$ cat src/rtl/cc_rd_fill_pkg.sv
// Shared constants for the CC_RD_FILL family: FSM states, error codes and
// fill-header bit positions.
package cc_rd_fill_pkg;

   typedef enum logic [3:0] {
      ST_IDLE,
      ST_SEL,
      ST_WAIT_ACQ,
      ST_CHK,
      ST_GET_HDR,
      ST_ERROR,
      ST_ECHO_CSN1,
      ST_ECHO_CSN2,
      ST_ECHO_CC1,
      ST_ECHO_CC2,
      ST_GET_DDR3,
      ST_DONE
   } state_e;

   typedef enum logic [1:0] {
      ERR_NONE        = 2'd0,
      ERR_FIFO_EMPTY  = 2'd1,
      ERR_ACQ_TIMEOUT = 2'd2,
      ERR_BAD_REQ     = 2'd3
   } err_e;

   localparam int ASYNC_BIT    = 26;
   localparam int SELFTRIG_BIT = 123;
   localparam int TRIG_SEL_BIT = 24;
   localparam int ADDR_LSB     = 53;
   localparam int BURST_LSB    = 128;

   function automatic int chan_w(input int n);
      return (n > 1) ? $clog2(n) : 1;
   endfunction

endpackage

$ cat src/rtl/cc_fill_hdr_decode.sv
// Selects one channel's FWFT header head and decodes the DDR3 start address,
// burst count and zero-burst flag. Purely combinational.
module cc_fill_hdr_decode
   import cc_rd_fill_pkg::*;
#(
   parameter int NUM_CHAN = 5,
   parameter int ADDR_W   = 23,
   parameter int BURST_W  = 24,
   parameter int HDR_W    = 152,
   parameter int CHAN_W   = chan_w(NUM_CHAN)
) (
   input  logic [NUM_CHAN*HDR_W-1:0] hdr_fifo_out,
   input  logic [CHAN_W-1:0]         chan,
   input  logic                      en_fixed_start_addr,
   input  logic [ADDR_W-1:0]         fixed_start_addr,
   output logic [ADDR_W-1:0]         start_addr,
   output logic [BURST_W-1:0]        burst_cnt,
   output logic                      zero_burst
);

   logic [HDR_W-1:0] hdr;
   logic             unused_hdr;

   // NOTE: every always_comb output gets a default first, so no path leaves it unassigned and no latch is inferred.
   always_comb begin
      hdr = '0;
      for (int c = 0; c < NUM_CHAN; c++) begin
         if (int'(chan) == c) hdr = hdr_fifo_out[c*HDR_W +: HDR_W];
      end
   end

   // Address source priority: software override, async trigger, self trigger, header field.
   always_comb begin
      if (en_fixed_start_addr)     start_addr = fixed_start_addr;
      else if (hdr[ASYNC_BIT])     start_addr = '0;
      else if (hdr[SELFTRIG_BIT])  start_addr = {hdr[TRIG_SEL_BIT], {(ADDR_W-1){1'b0}}};
      else                         start_addr = hdr[ADDR_LSB +: ADDR_W];
   end

   assign burst_cnt  = hdr[BURST_LSB +: BURST_W];
   assign zero_burst = (burst_cnt == '0);
   assign unused_hdr = ^hdr;

endmodule

$ cat src/rtl/cc_rd_fill_mc_sm.sv
// Multi-channel CC_RD_FILL command machine: picks a channel header FIFO, waits for
// its acquisition, pops the header, echoes CSN/CC and then streams DDR3 data.
module cc_rd_fill_mc_sm
   import cc_rd_fill_pkg::*;
#(
   parameter int NUM_CHAN = 5,
   parameter int ADDR_W   = 23,
   parameter int BURST_W  = 24,
   parameter int HDR_W    = 152,
   parameter int TO_W     = 24,
   parameter int CHAN_W   = chan_w(NUM_CHAN)
) (
   input  logic                      clk,
   input  logic                      reset_n,
   input  logic                      run_sm,
   input  logic [CHAN_W-1:0]         chan_sel,
   input  logic [TO_W-1:0]           timeout_limit,
   output logic                      sm_running,
   output logic                      sm_done,
   output logic                      tx_tvalid,
   output logic                      tx_tlast,
   input  logic                      tx_tready,
   output logic                      send_csn,
   output logic                      send_cmd,
   output logic                      send_inv_cmd,
   input  logic [NUM_CHAN-1:0]       hdr_fifo_empty,
   output logic [NUM_CHAN-1:0]       hdr_fifo_rd_en,
   input  logic [NUM_CHAN*HDR_W-1:0] hdr_fifo_out,
   input  logic [NUM_CHAN-1:0]       acq_done_latch,
   input  logic [ADDR_W-1:0]         fixed_start_addr,
   input  logic                      en_fixed_start_addr,
   output logic [ADDR_W-1:0]         ddr3_rd_start_addr,
   output logic [BURST_W-1:0]        ddr3_rd_burst_cnt,
   output logic                      enable_reading,
   input  logic                      reading_done,
   output logic                      use_ddr3_data,
   input  logic                      aurora_ddr3_accept,
   output logic [1:0]                err_code,
   output logic [15:0]               fill_count
);

   state_e                cs_q, ns;
   logic [CHAN_W-1:0]     ch_q, ch_d;
   logic [TO_W-1:0]       to_cnt_q, to_cnt_d, to_cnt_inc;
   logic [ADDR_W-1:0]     addr_q, addr_d, dec_addr;
   logic [BURST_W-1:0]    burst_q, burst_d, dec_burst;
   logic                  zero_burst_q, zero_burst_d, dec_zero;
   logic [BURST_W+1:0]    words_q, words_d;
   logic                  words_zero_q;
   logic                  err_q, err_d;
   err_e                  err_code_q, err_code_d;
   logic [15:0]           fill_cnt_q, fill_cnt_d;
   logic                  rd_sync1_q, rd_sync2_q;
   logic                  ch_valid, acq_sel, empty_sel;

   logic                  running_q, running_d, done_q, done_d;
   logic                  tvalid_q, tvalid_d, tlast_q, tlast_d;
   logic                  csn_q, csn_d, cmd_q, cmd_d, inv_q, inv_d;
   logic [NUM_CHAN-1:0]   rd_en_q, rd_en_d;
   logic                  en_rd_q, en_rd_d, use_q, use_d;

   cc_fill_hdr_decode #(
      .NUM_CHAN (NUM_CHAN),
      .ADDR_W   (ADDR_W),
      .BURST_W  (BURST_W),
      .HDR_W    (HDR_W),
      .CHAN_W   (CHAN_W)
   ) u_hdr_decode (
      .hdr_fifo_out        (hdr_fifo_out),
      .chan                (ch_q),
      .en_fixed_start_addr (en_fixed_start_addr),
      .fixed_start_addr    (fixed_start_addr),
      .start_addr          (dec_addr),
      .burst_cnt           (dec_burst),
      .zero_burst          (dec_zero)
   );

   assign ch_valid   = int'(ch_q) < NUM_CHAN;
   assign to_cnt_inc = to_cnt_q + TO_W'(1);

   always_comb begin
      acq_sel   = 1'b0;
      empty_sel = 1'b0;
      for (int c = 0; c < NUM_CHAN; c++) begin
         if (int'(ch_q) == c) begin
            acq_sel   = acq_done_latch[c];
            empty_sel = hdr_fifo_empty[c];
         end
      end
   end

   always_comb begin
      ns           = cs_q;
      ch_d         = ch_q;
      to_cnt_d     = to_cnt_q;
      addr_d       = addr_q;
      burst_d      = burst_q;
      zero_burst_d = zero_burst_q;
      words_d      = words_q;
      err_d        = err_q;
      err_code_d   = err_code_q;
      fill_cnt_d   = fill_cnt_q;

      case (cs_q)
         ST_IDLE: begin
            if (run_sm) begin
               ns         = ST_SEL;
               ch_d       = chan_sel;
               err_d      = 1'b0;
               err_code_d = ERR_NONE;
            end
         end
         ST_SEL: begin
            if (!ch_valid) begin
               ns         = ST_ERROR;
               err_code_d = ERR_BAD_REQ;
            end else begin
               ns       = ST_WAIT_ACQ;
               to_cnt_d = '0;
            end
         end
         ST_WAIT_ACQ: begin
            // acq_done wins over a coincident timeout.
            if (acq_sel) begin
               ns = ST_CHK;
            end else if (timeout_limit != '0 && to_cnt_inc == timeout_limit) begin
               ns         = ST_ERROR;
               err_code_d = ERR_ACQ_TIMEOUT;
            end else begin
               to_cnt_d = to_cnt_inc;
            end
         end
         ST_CHK: begin
            if (empty_sel) begin
               ns         = ST_ERROR;
               err_code_d = ERR_FIFO_EMPTY;
            end else begin
               ns           = ST_GET_HDR;
               addr_d       = dec_addr;
               burst_d      = dec_burst;
               zero_burst_d = dec_zero;
               words_d      = {dec_burst, 2'b00};
            end
         end
         ST_GET_HDR: begin
            if (zero_burst_q) begin
               ns         = ST_ERROR;
               err_code_d = ERR_BAD_REQ;
            end else begin
               ns = ST_ECHO_CSN1;
            end
         end
         ST_ERROR: begin
            err_d = 1'b1;
            ns    = ST_ECHO_CSN1;
         end
         ST_ECHO_CSN1: if (tx_tready) ns = ST_ECHO_CSN2;
         ST_ECHO_CSN2: ns = ST_ECHO_CC1;
         ST_ECHO_CC1:  if (tx_tready) ns = ST_ECHO_CC2;
         ST_ECHO_CC2:  ns = err_q ? ST_DONE : ST_GET_DDR3;
         ST_GET_DDR3: begin
            if (aurora_ddr3_accept && words_q != '0) words_d = words_q - 1'b1;
            if (rd_sync2_q && words_zero_q) ns = ST_DONE;
         end
         ST_DONE: ns = ST_IDLE;
         default: ns = ST_IDLE;
      endcase

      if (!run_sm) ns = ST_IDLE;
      if (ns == ST_DONE && !err_d) fill_cnt_d = fill_cnt_q + 16'd1;
   end

   // Outputs are decoded from the next state so they are valid on state entry.
   always_comb begin
      running_d = (ns != ST_IDLE);
      done_d    = (ns == ST_DONE);
      tvalid_d  = (ns == ST_ECHO_CSN2) || (ns == ST_ECHO_CC2);
      tlast_d   = (ns == ST_ECHO_CC2) && err_d;
      csn_d     = (ns == ST_ECHO_CSN1) || (ns == ST_ECHO_CSN2);
      cmd_d     = (ns == ST_ECHO_CC1) && !err_d;
      inv_d     = (ns == ST_ECHO_CC1) && err_d;
      en_rd_d   = (ns == ST_GET_DDR3);
      use_d     = en_rd_d || ((ns == ST_DONE) && !err_d);
      rd_en_d   = '0;
      for (int c = 0; c < NUM_CHAN; c++) begin
         rd_en_d[c] = (ns == ST_GET_HDR) && (int'(ch_q) == c);
      end
   end

   // NOTE: sequential state uses non-blocking assignments so every flop samples pre-edge values.
   always_ff @(posedge clk or negedge reset_n) begin
      if (!reset_n) begin
         cs_q         <= ST_IDLE;
         ch_q         <= '0;
         to_cnt_q     <= '0;
         addr_q       <= '0;
         burst_q      <= '0;
         zero_burst_q <= 1'b0;
         words_q      <= '0;
         words_zero_q <= 1'b1;
         err_q        <= 1'b0;
         err_code_q   <= ERR_NONE;
         fill_cnt_q   <= '0;
         rd_sync1_q   <= 1'b0;
         rd_sync2_q   <= 1'b0;
         running_q    <= 1'b0;
         done_q       <= 1'b0;
         tvalid_q     <= 1'b0;
         tlast_q      <= 1'b0;
         csn_q        <= 1'b0;
         cmd_q        <= 1'b0;
         inv_q        <= 1'b0;
         rd_en_q      <= '0;
         en_rd_q      <= 1'b0;
         use_q        <= 1'b0;
      end else begin
         cs_q         <= ns;
         ch_q         <= ch_d;
         to_cnt_q     <= to_cnt_d;
         addr_q       <= addr_d;
         burst_q      <= burst_d;
         zero_burst_q <= zero_burst_d;
         words_q      <= words_d;
         words_zero_q <= (words_d == '0);
         err_q        <= err_d;
         err_code_q   <= err_code_d;
         fill_cnt_q   <= fill_cnt_d;
         // reading_done comes from another clock domain.
         rd_sync1_q   <= reading_done;
         rd_sync2_q   <= rd_sync1_q;
         running_q    <= running_d;
         done_q       <= done_d;
         tvalid_q     <= tvalid_d;
         tlast_q      <= tlast_d;
         csn_q        <= csn_d;
         cmd_q        <= cmd_d;
         inv_q        <= inv_d;
         rd_en_q      <= rd_en_d;
         en_rd_q      <= en_rd_d;
         use_q        <= use_d;
      end
   end

   assign sm_running         = running_q;
   assign sm_done            = done_q;
   assign tx_tvalid          = tvalid_q;
   assign tx_tlast           = tlast_q;
   assign send_csn           = csn_q;
   assign send_cmd           = cmd_q;
   assign send_inv_cmd       = inv_q;
   assign hdr_fifo_rd_en     = rd_en_q;
   assign enable_reading     = en_rd_q;
   assign use_ddr3_data      = use_q;
   assign ddr3_rd_start_addr = addr_q;
   assign ddr3_rd_burst_cnt  = burst_q;
   assign err_code           = err_code_q;
   assign fill_count         = fill_cnt_q;

endmodule

$ cat config.mk
export PLATFORM = asap7
export DESIGN_NAME = cc_rd_fill_mc_sm
export DESIGN_NICKNAME = d
export VERILOG_FILES = /design/src/rtl/cc_rd_fill_pkg.sv /design/src/rtl/cc_fill_hdr_decode.sv /design/src/rtl/cc_rd_fill_mc_sm.sv
export SDC_FILE = /design/constraint.sdc
export NUM_CORES = 1
export LEC_CHECK = 0
export BUFFER_PORTS_ARGS = -buffer_cell BUFx2_ASAP7_75t_R
export CAP_MARGIN = 20
export CELL_PAD_IN_SITES_DETAIL_PLACEMENT = 0
export CELL_PAD_IN_SITES_GLOBAL_PLACEMENT = 2
export CORE_AREA = 1.2 1.2 29.8 30
export CORNER = BC
export DETAILED_ROUTE_END_ITERATION = 10
export DIE_AREA = 0 0 31 31.2
export PLACE_DENSITY = 0.69
export SLEW_MARGIN = 10
export SYNTH_ARGS = -nofsm -noshare
export SYNTH_HDL_FRONTEND = slang
export SYNTH_HIERARCHICAL = 1
export SYNTH_MINIMUM_KEEP_SIZE = 0
export SYNTH_SLANG_ARGS = --single-unit
$ cat constraint.sdc
# times in ps, capacitances in fF
create_clock -name clk -period 560 [get_ports clk]
set_clock_uncertainty 5 [all_clocks]
set_input_delay 0 -clock clk [delete_from_list [all_inputs] [get_ports clk]]
set_output_delay 0 -clock clk [all_outputs]
set_load 2 [all_outputs]
==> metrics, run 1 <==
Synth area leaders=DFFASRHQNx1 (34%), AO21x1 (9.7%), AND2x2 (7.4%), INVx1 (4.2%), AO222x2 (3.9%); Highest Clock Rate=2180 MHz; finished layout cell area=217 µm²; pre-CTS setup slack=112 ps; Post-CTS Setup Repair Bufs=0; share of layout cells above drive strength 1=between 40% and 50%; most used flip-flop cell after synthesis=DFFASRHQNx1; GRT Overall Usage=a little under a tenth; #FFs+latches synth=roughly 140; CP Capture Type=flip-flop; die height=31.2 µm; Reg clk slew, reported paths=11 ps; drt wl/cell=~3.5 µm; Fin. Hold Viols=0; CP Max Fanout=37; Pwr Density=roughly 12000 nW/µm²; Resized cells post-CTS=0; slew margin rel.=9.47%; CTS H-tree depth=4; Cells after Synth=approximately 1.2k; worst-margin pin slew=290 ps; Crit Path Class=flip-flop to flip-flop; worst path arrival time=approximately 510 ps; Sinks on Clock Net=~140; fin worst setup slack=101 ps; Rows=106; Worst-Skew Late Latency=approximately 65 ps; Crit-path slowest cell=OR3x1; CP cell instances=OR4x1 -> BUFx3 -> OR3x1 -> OR4x1 -> XNOR2x2 -> AND5x1 -> AND5x2 -> NOR3x2 -> AND5x1 -> AO21x1; Final Slew Violations=0; pin count of the biggest net entering global routing=75; Num CTS Buffers=17; CP peak stage delay=64 ps; CTS tree=built; Synth Cell Area=157 µm²; sequential-to-total area share from yosys stat=about 34%; total gr overflow=0; Setup TNS=0 ps; crit start category=flip-flop; CP top delay family=simple AND/OR/NAND/NOR gates; Cell variety after synth=40; gpl congestion=0.620; total die area=~970 µm²; post-synth top area share=about 34%; Post-CTS Hold Buffers=about 210; Post-DP Area=193 µm²; Final Critical Period=between 400 and 500 ps; final hold slack=~3.3 ps; endpoints failing setup=0; Avg Inst Size Synth=0.129 µm²; run status=completed; fillers=3965; Starting Density=a little under 20%; Detail Route Antenna Nets=0; most frequent cells after synthesis=AO21x1 (174), INVx1 (150), DFFASRHQNx1 (141); most common cell in the netlist=AO21x1; RSZ-0062 raised after global routing=false; worst vdd rail ir drop=around 0.0037 V; P_leak=114 nW; Layout area overhead=38.4%; area of the core=roughly 820 µm²; Cells after DPL=1937; Detailed Place HPWL=between 6000 and 7000 µm; max cap viols=0; n_diodes=0; # DRC=0; via count=16.0k; port buffer count=395; fin cells=2185; DRT Wirelength=7630 µm; CTS Buffer Depth=2; vias in the first global route=around 14k; die width=~31 µm; period utilisation layout=82.0%; Synth warnings=33; CP Data Required Time=between 600 and 700 ps; Crit path buffers/inverters=1; first-pass GRT wire length=slightly above 10000 µm; vias per cell=roughly 7.3; First DRT Iteration DRCs=352; Min-Delay Path Class=primary input to flip-flop; DR pass1 iterations=4; post-synth top area cell=DFFASRHQNx1; clk root buf=BUFx8; I/O pin cnt=906; Net count, final=between 2k and 3k; ys async rst share=100%
## cell type report
class,count,area (µm²),share of cell area (%)
clock buffer,19,5.55,2.56
tap,266,7.76,3.58
inverter,151,6.63,3.06
sequential,141,53.5,24.6
timing repair buffer,627,46.6,21.5
multi-input combinational,827,89.1,41.1
tie,141,6.17,2.84
clock inverter,13,1.72,0.793
## layer usage
layer | vias to the layer above | track usage [%] | wire length, µm
M1 | 5610 | - | -
M2 | 8904 | 20.5 | 2990
M3 | 1244 | 15.6 | 3070
M4 | 234 | 5.38 | 1030
M5 | 0 | 4.18 | 531
M6 | 0 | 0 | 0
M7 | - | 0 | 0
## layout by cell type, fill, tap and decap left out, types with 13 or more instances in the layout
cell type      n
BUFx16f       18
XNOR2x2       21
AND4x1        34
AO221x1       20
TIEHIx1      141
OA21x2        32
XNOR2x1       13
OR2x2         16
BUFx2        609
AO21x1       174
OAI21x1       16
AO222x2       35
OR5x1         15
AND3x1        43
OR3x1         40
XOR2x2        13
DFFASRHQNx1  141
AO22x1        36
AOI21x1       14
AO32x1        38
OR4x1         30
NAND2x1       19
AND2x2       133
NOR2x1        33
INVx1        149
BUFx3         15
## cell families after synthesis
group                     synth area share [%]
other                                   0.0279
DFF                                       34.1
AOI/OAI and AO/OA                         28.3
buffers and inverters                     9.05
xor gates and xnor gates                  4.93
and+or+nand+nor                           23.6
## report_power, final
group,internal [mW],switching (mW)
sequential,0.440,0.0894
combinational,0.729,0.797
clock,0.301,0.215
total,1.47,1.10
## metrics by stage
step,util [%],total power [mW]
finish,26.6,2.57
global route,26.6,2.66
CTS,26.5,2.57
detailed placement,23.7,1.92
global placement,23.7,1.92
floorplan,-,1.63
## state kept, by name (all words and copies together) (netlist names), 2 cells and up
register and count:
ch_q 3, ddr3_rd_burst_cnt 24, ddr3_rd_start_addr 23, err_code 2
cs_q 4, fill_count 16, hdr_fifo_rd_en 5, to_cnt_q 24
words_q 26
## worst reg2reg max path: cells and delay by family (launching register included)
family	cells	stage delay [ps]
AND/OR/NAND/NOR	7	323
flip-flops	1	62
buffers and inverters	1	24
XOR/XNOR	1	22
AO/OA/AOI/OAI	1	17
## final timing paths
check | start | endpoint | slack (ps) | depth (start not counted)
setup / recovery | to_cnt_q[0]$_DFFE_PN0P_ | to_cnt_q[4]$_DFFE_PN0P_ | 101 | 10
hold / removal | hdr_fifo_out[743] | ddr3_rd_burst_cnt[7]$_DFFE_PN0P_ | 3 | 6
setup reg to reg | to_cnt_q[0]$_DFFE_PN0P_ | to_cnt_q[4]$_DFFE_PN0P_ | 101 | 10
hold reg to reg | rd_sync1_q$_DFF_PN0_ | rd_sync2_q$_DFF_PN0_ | 24 | 1
max in group asynchronous | reset_n | ddr3_rd_start_addr[6]$_DFFE_PN0P_ | 424 | 9
min in group asynchronous | reset_n | fill_count[14]$_DFFE_PN0P_ | 13 | 8
Note: power is estimated with default switching activity, not from simulation.
==> run 2: changes to the inputs <==
CORE_AREA = 1.2 1.2 29.5 29.7   (was 1.2 1.2 29.8 30)
DIE_AREA = 0 0 30.7 30.9   (was 0 0 31 31.2)
PLACE_DENSITY = 0.72   (was 0.69)
clock period = 410 ps   (was 560 ps; I/O delays follow)
==> run 2 against run 1 <==
Against the previous run: setup slack lost 92 ps; power rose by 39%; worst hold slack improved by 2.1 ps; first-iteration DRC count is 4.8% lower; largest cell class unchanged.
==> metrics, run 2 (synthesized netlist as in run 1, its figures left out) <==
share of layout cells above drive strength 1=49.0%; worst path arrival time=~440 ps; CTS H-tree depth=4; Crit path buffers/inverters=5; CP top delay family=buffers and inverters; CP Max Fanout=23; Num CTS Buffers=17; die width=30.7 µm; n_diodes=0; CP cell instances=INVx1 -> INVx1 -> AND2x2 -> BUFx3 -> AO21x1 -> AOI221x1 -> BUFx3 -> AO32x1 -> BUFx2 -> AND2x2 -> AO21x1; area of the core=801 µm²; worst vdd rail ir drop=0.00673 V; run status=completed; Setup TNS=0 ps; Layout area overhead=40.8%; final hold slack=approximately 5.4 ps; CTS tree=built; cell internal pwr=just over 2 mW; commonest non-fill, non-tap cell in the layout=BUFx2; Reg clk slew, reported paths=11 ps; vias per cell=7.32; Highest Clock Rate=approximately 2500 MHz; first-pass GRT wire length=10300 µm; total die area=roughly 950 µm²; clk root buf=BUFx8; slew margin rel.=40.6%; Post-CTS Setup Repair Bufs=0; Min-Delay Path Class=primary input to flip-flop; Pwr Density=about 16000 nW/µm²; worst-margin pin slew=190 ps; CP Capture Type=flip-flop; max cap viols=0; Starting Density=19.6%; via count=16.1k; Largest Register=words_q; finished layout cell area=between 200 and 250 µm²; vias in the first global route=14.1k; total gr overflow=0; drt wl/cell=between 3 and 4 µm; Rows=105; DR pass1 iterations=4; RSZ-0062 raised after global routing=false; routed length on M4=about 1200 µm; endpoints failing setup=0; switching share of power=43.0%; max reg flops=26; gpl congestion=between 0.6 and 0.7; crit start category=flip-flop; Final Critical Period=402 ps; CP peak stage delay=55 ps; combinational share of power=59.7%; P_leak=117 nW; net load switching power=1.53 mW; Cells after DPL=approximately 2k; Detail Route Antenna Nets=0; sequential power share=19.8%; DRT Wirelength=7790 µm; period utilisation layout=97.9%; clock group share of total power=20.5%; Worst-Skew Late Latency=66 ps; CP Data Required Time=452 ps; commonest cells after routing, fill and taps aside=BUFx2 (614), AO21x1 (174), INVx1 (150); First DRT Iteration DRCs=335; Fin. Hold Viols=0; CTS Buffer Depth=2; pin count of the biggest net entering global routing=54; I/O pin cnt=906; port buffer count=395; die height=30.9 µm; Net count, final=2757; Crit Path Class=flip-flop to flip-flop; Sinks on Clock Net=between 100 and 150; Detailed Place HPWL=roughly 6400 µm; # DRC=0; M2 wire length=2660 µm; Crit-path slowest cell=INVx1; fin cells=2206; Post-DP Area=195 µm²; Final Slew Violations=0; WL M3=3390 µm; GRT Overall Usage=under 10%
-- run 2: metrics by stage --
| step | power, mW | setup slack [ps] | utilization [%] |
|---|---|---|---|
| 2_1_floorplan | 2.23 | 60.2 | - |
| 3_3_place_gp | 2.63 | 13.9 | 24.4 |
| 3_5_place_dp | 2.64 | 12.9 | 24.4 |
| 4_1_cts | 3.56 | 7.34 | 27.5 |
| 5_1_grt | 3.67 | 1.99 | 27.6 |
| 6_report | 3.56 | 8.41 | 27.6 |
-- run 2: final cells by class --
class	count	area, µm²
Fill cell	3908	580
Multi-Input combinational cell	828	89.3
Sequential cell	141	53.5
Timing Repair Buffer	650	48.2
Tap cell	263	7.67
Inverter	151	6.62
Tie cell	141	6.17
Clock buffer	17	5.31
Clock inverter	15	4.10
-- run 2: worst paths after layout --
check / startpoint / endpoint / slack, ps / depth (start not counted)
max reg2reg: ch_q[2]$_DFFE_PN0P_ / ddr3_rd_start_addr[17]$_DFFE_PN0P_ / 8 / 11
max in group asynchronous: reset_n / words_zero_q$_DFF_PN1_ / 308 / 6
min reg2reg: rd_sync1_q$_DFF_PN0_ / rd_sync2_q$_DFF_PN0_ / 30 / 1
min: hdr_fifo_out[742] / words_q[8]$_DFF_PN0_ / 5 / 6
min in group asynchronous: reset_n / ddr3_rd_burst_cnt[2]$_DFFE_PN0P_ / 6 / 7
max: ch_q[2]$_DFFE_PN0P_ / ddr3_rd_start_addr[17]$_DFFE_PN0P_ / 8 / 11
-- run 2: power groups by stage --
stage	Clock (mW)	Sequential, mW	Combinational, mW
detailed placement	0	0.712	1.93
CTS	0.739	0.703	2.11
finish	0.730	0.704	2.13
floorplan	0	0.695	1.53
global placement	0	0.710	1.92
global route	0.760	0.711	2.20
-- run 2: worst min-delay path: stages --
cell and delay (ps):
BUFx2 11, AO222x2 20, BUFx2 14, NAND2x1 10, AND3x1 19, INVx1 9
-- run 2: timing repair --
item	CTS	global route
hold buffers	219	1
endpoints found under the setup margin	0	2
endpoints found under the hold margin	143	1
resized for setup	0	0
-- run 2: layer usage --
| metal | track usage (%) | part of all wire [%] | vias to the layer above |
|---|---|---|---|
| M5 | 4.33 | 6.7 | 2 |
| M7 | 0 | 0 | - |
| M4 | 6.28 | 16 | 196 |
| M3 | 17.5 | 44 | 1261 |
| M1 | - | - | 5663 |
| M2 | 19.0 | 34 | 9023 |
| M6 | 0 | 0 | 0 |
